==> src/rtl/config_pkg.sv <==
// Shared configuration for the row-wise datapath: vector geometry and element types.
package config_pkg;

   localparam int unsigned VECTOR_LEN = 4;
   localparam int unsigned ELEM_WIDTH = 8;

   typedef logic [ELEM_WIDTH-1:0]  element_t;
   typedef element_t [VECTOR_LEN-1:0] vector_t;

endpackage

==> src/rtl/vector_serializer.sv <==
// Accepts a whole vector from the row-wise stage and streams its elements one per
// handshake, with zero-bubble hand-over from one vector to the next.
module vector_serializer
   import config_pkg::*;
#(
   parameter bit LSB_FIRST = 1'b1
) (
   input  logic                clk_i,
   input  logic                rst_i,
   input  vector_t             vector_i,
   input  logic                in_valid_i,
   output logic                in_ready_o,
   output element_t            elem_o,
   output logic [((VECTOR_LEN > 1) ? $clog2(VECTOR_LEN) : 1)-1:0] index_o,
   output logic                last_o,
   output logic                out_valid_o,
   input  logic                out_ready_i
);

   localparam int unsigned IDX_W = (VECTOR_LEN > 1) ? $clog2(VECTOR_LEN) : 1;

   localparam logic [IDX_W-1:0] TOP_IDX   = IDX_W'(VECTOR_LEN - 1);
   localparam logic [IDX_W-1:0] FIRST_IDX = LSB_FIRST ? {IDX_W{1'b0}} : TOP_IDX;
   localparam logic [IDX_W-1:0] LAST_IDX  = LSB_FIRST ? TOP_IDX : {IDX_W{1'b0}};

   typedef enum logic [0:0] {
      IDLE = 1'b0,
      SEND = 1'b1
   } state_t;

   state_t           state_r;
   vector_t          vec_r;
   logic [IDX_W-1:0] cnt_r;

   logic             last_s;
   logic             in_xfer_s;
   logic             out_xfer_s;
   logic [IDX_W-1:0] cnt_step_s;

   assign last_s      = (cnt_r == LAST_IDX);
   assign out_valid_o = (state_r == SEND);
   assign out_xfer_s  = out_valid_o && out_ready_i;

   // Ready while idle, or when the final element leaves this very cycle.
   assign in_ready_o  = (state_r == IDLE) || (out_xfer_s && last_s);
   assign in_xfer_s   = in_valid_i && in_ready_o;

   assign cnt_step_s  = LSB_FIRST ? (cnt_r + IDX_W'(1)) : (cnt_r - IDX_W'(1));

   // Outputs come straight from the captured vector and the registered counter.
   assign elem_o      = vec_r[cnt_r];
   assign index_o     = cnt_r;
   assign last_o      = last_s;

   // Handshake FSM, vector capture and element counter.
   always_ff @(posedge clk_i) begin
      if (rst_i) begin
         state_r <= IDLE;
         cnt_r   <= FIRST_IDX;
         vec_r   <= '0;
      end else begin
         case (state_r)
            IDLE: begin
               if (in_xfer_s) begin
                  vec_r   <= vector_i;
                  cnt_r   <= FIRST_IDX;
                  state_r <= SEND;
               end else begin
                  state_r <= IDLE;
               end
            end
            SEND: begin
               if (in_xfer_s) begin
                  vec_r   <= vector_i;
                  cnt_r   <= FIRST_IDX;
                  state_r <= SEND;
               end else if (out_xfer_s && last_s) begin
                  cnt_r   <= FIRST_IDX;
                  state_r <= IDLE;
               end else if (out_xfer_s) begin
                  cnt_r   <= cnt_step_s;
                  state_r <= SEND;
               end else begin
                  state_r <= SEND;
               end
            end
            default: begin
               cnt_r   <= FIRST_IDX;
               state_r <= IDLE;
            end
         endcase
      end
   end

endmodule
==> config.mk <==
export PLATFORM = ihp-sg13g2
export DESIGN_NAME = vector_serializer
export DESIGN_NICKNAME = d
export VERILOG_FILES = /design/src/rtl/config_pkg.sv /design/src/rtl/vector_serializer.sv
export SDC_FILE = /design/constraint.sdc
export NUM_CORES = 1
export LEC_CHECK = 0
export ABC_AREA = 0
export BUFFER_PORTS_ARGS = -buffer_cell sg13g2_buf_2
export CORE_MARGIN = 20
export CORE_UTILIZATION = 50
export DETAILED_ROUTE_END_ITERATION = 10
export PLACE_DENSITY = 0.77
export SYNTH_ARGS = -nofsm -noshare
export SYNTH_HDL_FRONTEND = slang
export SYNTH_SLANG_ARGS = --single-unit
==> constraint.sdc <==
create_clock -name clk_i -period 1.42 [get_ports clk_i]
set_clock_uncertainty 0.2 [all_clocks]
set_input_delay 0.284 -clock clk_i [delete_from_list [all_inputs] [get_ports clk_i]]
set_output_delay 0.284 -clock clk_i [all_outputs]
set_load 0.02 [all_outputs]
# [Word-level counts from Yosys, hierarchy flattened]
# Cells that the tools add are included.
[totals] ff_bits=35 inputBits=36 output_inout_bits=13 word_cells=29
[op_classes] add_sub_neg=1 order_cmp=1 eq_ne=3 mux=12 bitwise_logic=1 reduce_logical=5
[ops] op="2-to-1 mux 32 bit" count=1
[ops] op="binary-select mux 8 bit (select 2 bit)" count=1
[ops] op="2-to-1 mux 2 bit" count=4
[ops] op="2-to-1 mux 8 bit" count=1
[ops] op="!= test 4 x 1 -> 1 bit, second input constant" count=1
[ops] op="case mux 2 bit (2 select lines)" count=1
[ops] op="logical AND 1 bit" count=3
[ops] op="< comparator 2 x 3 -> 1 bit, second input constant" count=1
[ops] op="2-to-1 mux 1 bit" count=3
[ops] op="adder 2 x 1 -> 2 bit, second input constant" count=1
[ops] op="equality test 2 bit, second input constant" count=1
[ops] op="!= test 2 bit, second input constant" count=1
[ops] op="case mux 1 bit (2 select lines)" count=1
[ops] op="AND reduction 2 bit" count=1
[ops] op="logical OR 1 bit" count=1
[ops] op="NOT 1 bit" count=1

# [Depth between registers and ports, before layout]
# Gate-level depths: netlist of the first run.
[depth] word_depth=6 ltp_mapped=5 depth_no_buf=3

# [Worst setup path before layout of the first run]
# No wires, ideal clock.
[synth_timing] kind="register to output" from="register cnt_r[1], in the netlist index_o[1]" to="output port elem_o[5]" arrival_ns=0.825 required_time_ns=0.936 setup_slack_ns=0.111 stages_incl_launch_ff=3 path_cell_list="dfrbpq_1 > buf_1 > mux4_1"
[synth_via] elab_chain_len=2
[synth_rtl] element="start: declaration" line_no="vector_serializer.sv:33" source="logic [IDX_W-1:0] cnt_r;"
[synth_rtl] element="start signal: assignment" line_no="vector_serializer.sv:81" source="cnt_r <= cnt_step_s;"
[synth_rtl] element="binary-select mux 8 bit (select 2 bit)" line_no="vector_serializer.sv:51" source="assign elem_o = vec_r[cnt_r];"
[synth_rtl] element="2-to-1 mux 8 bit (not written as such)" line_no="vector_serializer.sv:51"
[synth_rtl] element="end: declaration" line_no="vector_serializer.sv:13" source="output element_t elem_o,"
# Every way passes these cells. The select of a mux whose other input is x is not followed.

# [Final worst setup path of the first run]
[layout_timing] from="register cnt_r[0], in the netlist index_o[0]" to="output port elem_o[7]"
# Same word-level chain as after synthesis.

==> impl_metrics.py, run 1 <==
metrics = {
    "synth": {
        "synth-seq-cells": 35,
        "synth_cell_types": 19,
        "synthesis.area_um2": 3510,
        "ys_seq_area_frac": 0.488,
        "synth_warnings": 1,
        "synth_common_cells": "nor2b_1, dfrbpq_1, mux2_1, buf_1, mux4_1",
        "avgSynthCellArea_um2": 20.5,
        "synth_ff_type": "dfrbpq_1",
        "synth_top_area_cell": "dfrbpq_1",
        "yosysMostFrequentCell": "nor2b_1",
        "synth_top_area_share": 0.488,
        "synthCells": 171,
        "synth_top_cells_by_area": "dfrbpq_1, nor2b_1, mux2_1",
    },
    "cells_and_area": {
        "finish.net_count": 309,
        "layout.cells.non_filler": 276,
        "antenna_cells": 0,
        "area_delta_synth_final_pct": 26.5,
        "drive_above_1_share": 0.254,
    },
    "power": {
        "p_per_area_nw_per_um2": 486,
        "worst_ir_drop_vdd_uv": 2950,
        "p_comb_frac": 0.121,
        "finalPower_mw": 2.16,
        "p_sw_frac": 0.164,
        "switchingPower_uw": 355,
        "power_frac_seq": 0.658,
        "p_int_mw": 1.81,
        "clock_power_share": 0.221,
        "p_leak_nw": 164,
    },
    "clocking": {
        "clk_latency_ns": 0.23,
        "clk_pin_slew_ns": 0.04,
        "ctsHoldBuffers": 0,
        "cts_sinks": 35,
        "htree_levels": 3,
        "numCtsBuffers": 9,
        "clockBufferDepth": 2,
        "root_buffer": "buf_4",
        "cts_tree": "built",
        "cts_resized": 9,
        "cts_setup_buffers": 0,
    },
    "sta": {
        "whs_ns": 0.0679,
        "fin_crit_ns": 1.39,
        "drv_slew": 0,
        "worst_pin_slew_ns": 0.157,
        "max_slew_margin": 0.937,
        "setup-violations-final": 0,
        "fin_crit_sh": 0.977,
        "finalWorstSetupSlack_ns": 0.0331,
        "rsz0062_at_grt": "true",
        "drv_fanout": 0,
        "finalHoldViolCount": 0,
        "fmax_ghz": 0.721,
    },
    "drt": {
        "first_pass_iters": 4,
        "wl_metal4_um": 52,
        "wl_metal3_um": 2510,
        "route.antenna.remaining_nets": 0,
        "via_per_inst": 4.96,
        "drc_errors": 0,
        "drt_iter0_markers": 52,
        "wl_um": 6010,
        "vias": 1369,
        "wire_per_inst_um": 21.8,
        "wl_metal2_um": 3460,
    },
    "floorplanning": {
        "core-area_um2": 6630,
        "die_x_um": 124,
        "die_h_um": 124,
        "ios": 49,
        "die-area_um2": 15300,
        "fp-row-count": 21,
        "taps": 0,
        "start_util": 0.530,
    },
    "global_routing": {
        "grt_max_degree": 9,
        "antenna_found_initial": 0,
        "grt_pass1_vias": 1499,
        "grtUsageTotal": 0.0564,
        "grt_pass1_wl_um": 9380,
        "gr-total-overflow": 0,
    },
    "hold_path": {
        "hold_path_class": "input pin to flip-flop",
    },
    "place": {
        "post-dp-hpwl_um": 4930,
        "gp_congestion": 0.513,
        "dp.cells": 262,
        "io_buffers": 48,
        "pre_cts_slack_ns": 0.0455,
    },
    "outcome": {
        "status": "complete, no violations",
    },
    "critical_path": {
        "max_stage_delay_ns": 0.23,
        "crit_required_ns": 0.94,
        "crit_arrival_ns": 0.90,
        "startpoint_type": "flip-flop",
        "critPathKind": "flip-flop to primary output",
        "critPathBufInv": 2,
        "critical-path-top-delay-family": "buffers and inverters",
        "end_kind": "primary output",
        "cp_slowest_cell": "mux4_1",
        "cp_max_fo": 4,
        "crit_chain": "buf_4, mux4_1, buf_2",
    },
    "flow_run": {
        "cap_violations": 0,
    },
}
-- placed cells by master (no fill, tap or decap), drive strengths merged --
cell    count
buf        80
nor2b      65
tiehi      35
dfrbpq     35
mux2       32
mux4        8
inv         7
a21oi       4
and2        2
nand2       2
nand3       1
nor2        1
a22oi       1
nand4       1
o21ai       1
nand3b      1
-- worst min-delay path, delay by kind of cell --
family / cells / cell delay (ns)
AO/OA/AOI/OAI: 1 / 0.05
AND/OR/NAND/NOR: 1 / 0.05
buffers and inverters: 1 / 0.08
-- power by group through the flow --
stage          clock network (mW)  logic (mW)  registers, mW
2_1_floorplan                   0       0.191           1.43
3_3_place_gp                    0       0.257           1.43
3_5_place_dp                    0       0.260           1.44
4_1_cts                     0.489       0.263           1.42
5_1_grt                     0.530       0.283           1.42
6_report                    0.478       0.262           1.42
-- layout make-up --
class	count	area, µm²
Clock buffer	9	131
Fill cell	324	2180
Tie cell	35	254
Multi-Input combinational cell	119	1610
Clock inverter	5	27.2
Sequential cell	35	1720
Timing Repair Buffer	71	697
Inverter	2	10.9
-- per-layer routing --
| layer | global-route usage | vias up | share of wire |
|---|---|---|---|
| Metal1 | - | 784 | - |
| Metal2 | 0.147 | 577 | 0.57 |
| Metal3 | 0.0861 | 8 | 0.42 |
| Metal4 | 0 | 0 | 0.0086 |
| Metal5 | 0 | - | 0 |
-- through the flow --
stage | area (µm²) | TNS [ns] | util
floorplan | 3760 | 0 | -
global placement | 4230 | 0 | 0.639
detailed placement | 4230 | 0 | 0.639
CTS | 4420 | 0 | 0.667
global route | 4450 | -0.156 | 0.670
finish | 4450 | 0 | 0.670
-- state kept, by name (all words and copies together) (netlist names) --
signal and flops:
index_o 2, out_valid_o 1, vec_r 32
-- cells by family (layout without fill, tap and decap cells) --
| logic type | Yosys count | in the layout | synth area share |
|---|---|---|---|
| flip-flops | 35 | 35 | 0.488 |
| buffers and inverters | 16 | 87 | 0.0517 |
| other | 1 | 35 | 0.00207 |
| multiplexers | 40 | 40 | 0.252 |
| AO/OA/AOI/OAI | 6 | 6 | 0.0176 |
| AND/OR/NAND/NOR | 73 | 73 | 0.189 |
-- worst paths after layout --
kind / cells past startpoint / startpoint / end / slack (ns)
worst max-delay path: 3 / index_o[0] / elem_o[7] / 0.03
worst min-delay path: 3 / out_ready_i / index_o[0] / 0.07
worst max register to register: 4 / index_o[1] / vec_r[31] / 0.19
worst min register to register: 2 / vec_r[0] / vec_r[0] / 0.19
No activity file was read; power rests on OpenSTA's default activity.
==> run 2: changes to the inputs <==
==> constraint.sdc (replaced) <==
create_clock -name clk_i -period 1.42 [get_ports clk_i]
set_clock_uncertainty 0.2 [all_clocks]
set_input_delay 0 -clock clk_i [delete_from_list [all_inputs] [get_ports clk_i]]
set_output_delay 0 -clock clk_i [all_outputs]
set_load 0.02 [all_outputs]
==> run 2 against run 1 <==
  * Wire length up 21%
  * Count of clock-buffer cells in the layout unchanged
  * Flip-flop and latch count unchanged
  * Highest routed layer unchanged
  * Cell count up 16%
  * Worst hold slack worse by 0.036 ns
  * Critical path depth up 3
  * Global-route usage up 1.2 points
  * Setup slack better by 0.024 ns
  * Combinational power up 32%
==> impl_metrics.py, run 2 (synthesis gave the netlist of run 1 again) <==
metrics = {
    "floorplanning": {
        "ios": 49,
        "die-area_um2": 15300,
        "die_h_um": 124,
        "core-area_um2": 6630,
        "start_util": 0.530,
        "fp-row-count": 21,
        "taps": 0,
        "die_x_um": 124,
    },
    "sta": {
        "setup-violations-final": 0,
        "worst_pin_slew_ns": 0.316,
        "drv_slew": 0,
        "finalHoldViolCount": 0,
        "drv_fanout": 0,
        "fin_crit_ns": 1.36,
        "rsz0062_at_grt": "false",
        "fmax_ghz": 0.734,
        "setup-tns-final_ns": 0,
        "fin_crit_sh": 0.959,
        "max_slew_margin": 0.874,
    },
    "drt": {
        "via_per_inst": 4.92,
        "wl_metal4_um": 273,
        "wl_metal2_um": 4430,
        "route.antenna.remaining_nets": 0,
        "wl_metal3_um": 2560,
        "wire_per_inst_um": 22.7,
        "wl_um": 7270,
        "drt_iter0_markers": 101,
        "first_pass_iters": 4,
        "vias": 1573,
        "drc_errors": 0,
    },
    "clocking": {
        "clk_pin_slew_ns": 0.04,
        "cts_tree": "built",
        "numCtsBuffers": 9,
        "cts_setup_buffers": 0,
        "htree_levels": 3,
        "cts_sinks": 35,
        "clk_latency_ns": 0.22,
        "root_buffer": "buf_4",
        "clockBufferDepth": 2,
    },
    "global_routing": {
        "grt_max_degree": 9,
        "grtUsageTotal": 0.0682,
        "gr-total-overflow": 0,
        "grt_pass1_vias": 1680,
        "grt_pass1_wl_um": 11300,
        "antenna_found_initial": 0,
    },
    "critical_path": {
        "max_stage_delay_ns": 0.36,
        "crit_arrival_ns": 1.27,
        "critPathKind": "input pin to flip-flop",
        "startpoint_type": "input pin",
        "crit_required_ns": 1.32,
        "r2r_cells": 4,
        "cp_max_fo": 8,
        "crit_chain": "dlygate4sd3_1, buf_2, nand3_1, a21oi_2, buf_4, mux2_1",
        "end_kind": "flip-flop",
        "cp_slowest_cell": "dlygate4sd3_1",
    },
    "cells_and_area": {
        "largest_reg_flops": 32,
        "antenna_cells": 0,
        "top_register": "vec_r",
        "utilization": 0.776,
        "drive_above_1_share": 0.203,
        "fillerInstances": 269,
        "area_delta_synth_final_pct": 46.4,
        "finish.net_count": 353,
        "layout_commonest_cell": "nor2b_1",
        "layout_common_cells": "nor2b_1, buf_2, dlygate4sd3_1, dfrbpq_1, tiehi",
    },
    "hold_path": {
        "hold_path_class": "input pin to flip-flop",
        "holdPathStages": 4,
    },
    "power": {
        "worst_ir_drop_vdd_uv": 6780,
        "p_per_area_nw_per_um2": 436,
        "finalPower_mw": 2.24,
        "p_leak_nw": 137,
    },
    "place": {
        "post-dp-hpwl_um": 4760,
        "io_buffers": 48,
        "gp_congestion": 0.515,
    },
    "outcome": {
        "status": "complete, no violations",
    },
    "flow_run": {
        "cap_violations": 0,
    },
}
==> run 2: cell types whose count changed in the layout (fill, tap and decap cells not counted), sizes merged <==
cell         before  now
dlygate4sd3       0   44
==> run 2: timing repair <==
item	4_1_cts	5_1_grt
hold endpoints to repair	35	0
hold buffers	44	0
setup endpoints to repair	8	6
gates resized for setup	3	2
==> run 2: path summary, 6_finish.rpt <==
path                    start  slack (ns)        end
setup / recovery  out_ready_i        0.06  vec_r[23]
setup reg to reg   index_o[1]        0.12  vec_r[23]
hold / removal          rst_i        0.03  vec_r[24]
hold reg to reg      vec_r[7]        0.19   vec_r[7]
==> run 2: worst max-delay path, delay by kind of cell <==
kind	cells	cell delay [ns]
buffers and inverters	3	0.67
AOI/OAI and AO/OA	1	0.30
muxes	1	0.17
and+or+nand+nor	1	0.12
==> run 2: stage by stage <==
step           area, µm²  hold slack [ns]  instances  worst slack (ns)
6_report            5140           0.0323        320            0.0576
5_1_grt             5140           0.0556        320            0.0328
4_1_cts             5130           0.0194        320            0.0103
3_5_place_dp        4250           0.0165        262             0.114
3_3_place_gp        4250           0.0125        262             0.145
2_1_floorplan       3760          -0.0815        205             0.180
==> run 2: where the power goes <==
part           internal (mW)  total, mW  switching (mW)
clock network          0.242      0.474           0.232
logic                  0.231      0.347           0.117
registers               1.40       1.42          0.0193
==> run 2: final cells by class <==
class                      count  area [µm²]  area share
tie                           35         254      0.0494
clock buffer                   9         131      0.0254
inverter                       2        10.9     0.00212
timing repair buffer         115        1400       0.272
clock inverter                 5        27.2     0.00529
sequential                    35        1710       0.333
multi-input combinational    119        1610       0.313
==> run 2: per-layer routing <==
layer,GRT usage,vias to the layer above,share of wire
Metal1,-,873,-
Metal2,0.198,665,0.61
Metal3,0.0864,35,0.35
Metal4,0.00426,0,0.038
Metal5,0,-,0
==> run 3: changes to the inputs <==
--- a/config.mk
+++ b/config.mk
@@ -8,9 +8,9 @@
 export ABC_AREA = 0
 export BUFFER_PORTS_ARGS = -buffer_cell sg13g2_buf_2
 export CORE_MARGIN = 20
-export CORE_UTILIZATION = 50
+export CORE_UTILIZATION = 45
 export DETAILED_ROUTE_END_ITERATION = 10
-export PLACE_DENSITY = 0.77
+export PLACE_DENSITY = 0.7
 export SYNTH_ARGS = -nofsm -noshare
 export SYNTH_HDL_FRONTEND = slang
 export SYNTH_SLANG_ARGS = --single-unit
==> run 3 against run 2 <==
  * Power decreased by 0.53%
  * Combinational power down 6.6%
  * Non-clock buffer count decreased by 7
  * Critical endpoint is now elem_o[5]
  * Critical path depth shrank 2
  * Largest cell class unchanged
  * Highest routed layer unchanged
  * Global-route usage fell by 0.84 points
  * Register-to-register slack improved by 0.07 ns
  * Setup slack improved by 0.037 ns
  * First-iteration DRC count shrank 30%
  * Die area grew 7.5%
  * Cell count fell by 2.2%
==> impl_metrics.py, run 3 (synthesis gave the netlist of run 1 again) <==
metrics = {
    "power": {
        "power_frac_seq": 0.637,
        "p_leak_nw": 177,
        "worst_ir_drop_vdd_uv": 3780,
        "clock_power_share": 0.218,
        "p_per_area_nw_per_um2": 447,
        "switchingPower_uw": 373,
        "finalPower_mw": 2.23,
        "p_sw_frac": 0.167,
        "p_int_mw": 1.86,
        "p_comb_frac": 0.145,
    },
    "global_routing": {
        "antenna_found_initial": 0,
        "grt_pass1_wl_um": 10300,
        "grt_max_degree": 9,
        "grt_pass1_vias": 1627,
        "gr-total-overflow": 0,
        "grtUsageTotal": 0.0598,
    },
    "clocking": {
        "cts_sinks": 35,
        "cts_tree": "built",
        "htree_levels": 3,
        "clk_latency_ns": 0.23,
        "cts_setup_buffers": 0,
        "clk_pin_slew_ns": 0.04,
        "clockBufferDepth": 2,
        "root_buffer": "buf_4",
        "numCtsBuffers": 9,
    },
    "critical_path": {
        "critPathKind": "flip-flop to primary output",
        "crit_arrival_ns": 1.13,
        "r2r_cells": 4,
        "worst_r2r_endpoint": "vec_r[0]",
        "crit_required_ns": 1.22,
        "r2r_slack_ns": 0.19,
        "cp_max_fo": 8,
        "r2r_start": "index_o[1]",
        "end_kind": "primary output",
        "startpoint_type": "flip-flop",
    },
    "drt": {
        "first_pass_iters": 4,
        "wl_metal4_um": 24,
        "top_layer": "Metal4",
        "vias": 1482,
        "wire_per_inst_um": 21.3,
        "drc_errors": 0,
        "wl_metal3_um": 2670,
        "route.antenna.remaining_nets": 0,
        "wl_metal2_um": 3980,
        "drt_iter0_markers": 71,
        "via_per_inst": 4.73,
        "wl_um": 6670,
    },
    "sta": {
        "drv_fanout": 0,
        "max_slew_margin": 0.907,
        "rsz0062_at_grt": "false",
        "setup-violations-final": 0,
        "worst_pin_slew_ns": 0.232,
        "drv_slew": 0,
        "finalHoldViolCount": 0,
        "fin_crit_ns": 1.33,
        "fin_crit_sh": 0.934,
        "setup-tns-final_ns": 0,
        "fmax_ghz": 0.754,
    },
    "hold_path": {
        "hold_start": "out_ready_i",
        "hold_path_class": "input pin to flip-flop",
        "holdPathStages": 4,
        "hold-path-endpoint": "index_o[0]",
    },
    "place": {
        "post-dp-hpwl_um": 4880,
        "gp_congestion": 0.507,
        "dp.cells": 263,
        "io_buffers": 48,
    },
    "floorplanning": {
        "fp-row-count": 22,
        "die_h_um": 128,
        "core-area_um2": 7300,
        "ios": 49,
        "die-area_um2": 16500,
        "start_util": 0.481,
        "taps": 0,
        "die_x_um": 128,
    },
    "cells_and_area": {
        "finish.net_count": 346,
        "drive_above_1_share": 0.201,
        "top_register": "vec_r",
        "multi_input_area_um2": 1610,
        "ff_latch_area_um2": 1710,
        "fillerInstances": 367,
        "layout_commonest_cell": "nor2b_1",
        "largest_reg_flops": 32,
        "antenna_cells": 0,
        "area_delta_synth_final_pct": 42.0,
        "layout_common_cells": "nor2b_1, buf_2, dlygate4sd3_1, dfrbpq_1, tiehi",
        "layout.cells.non_filler": 313,
    },
    "flow_run": {
        "cap_violations": 0,
    },
    "outcome": {
        "status": "complete, no violations",
    },
}
-- run 3: per-layer routing --
| layer | track usage | vias to the layer above |
|---|---|---|
| Metal3 | 0.0820 | 8 |
| Metal2 | 0.168 | 617 |
| Metal5 | 0 | - |
| Metal4 | 0 | 0 |
| Metal1 | - | 857 |
-- run 3: layout make-up --
cell class / instances / area share
sequential: 35 / 0.344
multi-input combinational: 119 / 0.323
timing repair buffer: 108 / 0.249
tie: 35 / 0.0509
clock buffer: 9 / 0.0262
clock inverter: 5 / 0.00546
inverter: 2 / 0.00218
-- run 3: what timing repair did --
| item | CTS | global route |
|---|---|---|
| setup endpoints to repair | 4 | 2 |
| hold endpoints to repair | 35 | 0 |
| gates resized for setup | 3 | 1 |
| hold buffers | 36 | 0 |
-- run 3: power groups by stage --
stage,Sequential (mW),Combinational (mW),Clock [mW]
6_report,1.42,0.324,0.486
4_1_cts,1.42,0.322,0.501
2_1_floorplan,1.43,0.191,0
3_3_place_gp,1.44,0.258,0
3_5_place_dp,1.44,0.261,0
5_1_grt,1.42,0.348,0.543
-- run 3: worst max path at each step --
stage                           from         to  slack, ns
after detailed placement  index_o[0]  elem_o[4]       0.15
final                     index_o[1]  elem_o[5]       0.09
after floorplan           index_o[0]  vec_r[10]       0.18
after CTS                 index_o[1]  elem_o[5]       0.03
after global routing      index_o[1]  elem_o[5]       0.02
after global placement    index_o[0]  elem_o[3]       0.17
-- run 3: worst max-delay path, cell delays in order, from the launching register on --
cell and delay [ns]:
dfrbpq_1 0.18, buf_1 0.17, buf_4 0.20, mux4_1 0.24
buf_2 0.11
-- run 3: per-stage QoR --
stage | hold slack (ns) | instance area, µm² | setup slack, ns | utilization
after global routing | 0.169 | 4990 | 0.0242 | 0.683
final | 0.180 | 4990 | 0.0942 | 0.683
after global placement | 0.0119 | 4230 | 0.171 | 0.579
after detailed placement | 0.0153 | 4230 | 0.148 | 0.579
after floorplan | -0.0815 | 3760 | 0.180 | -
after CTS | 0.171 | 4980 | 0.0345 | 0.682
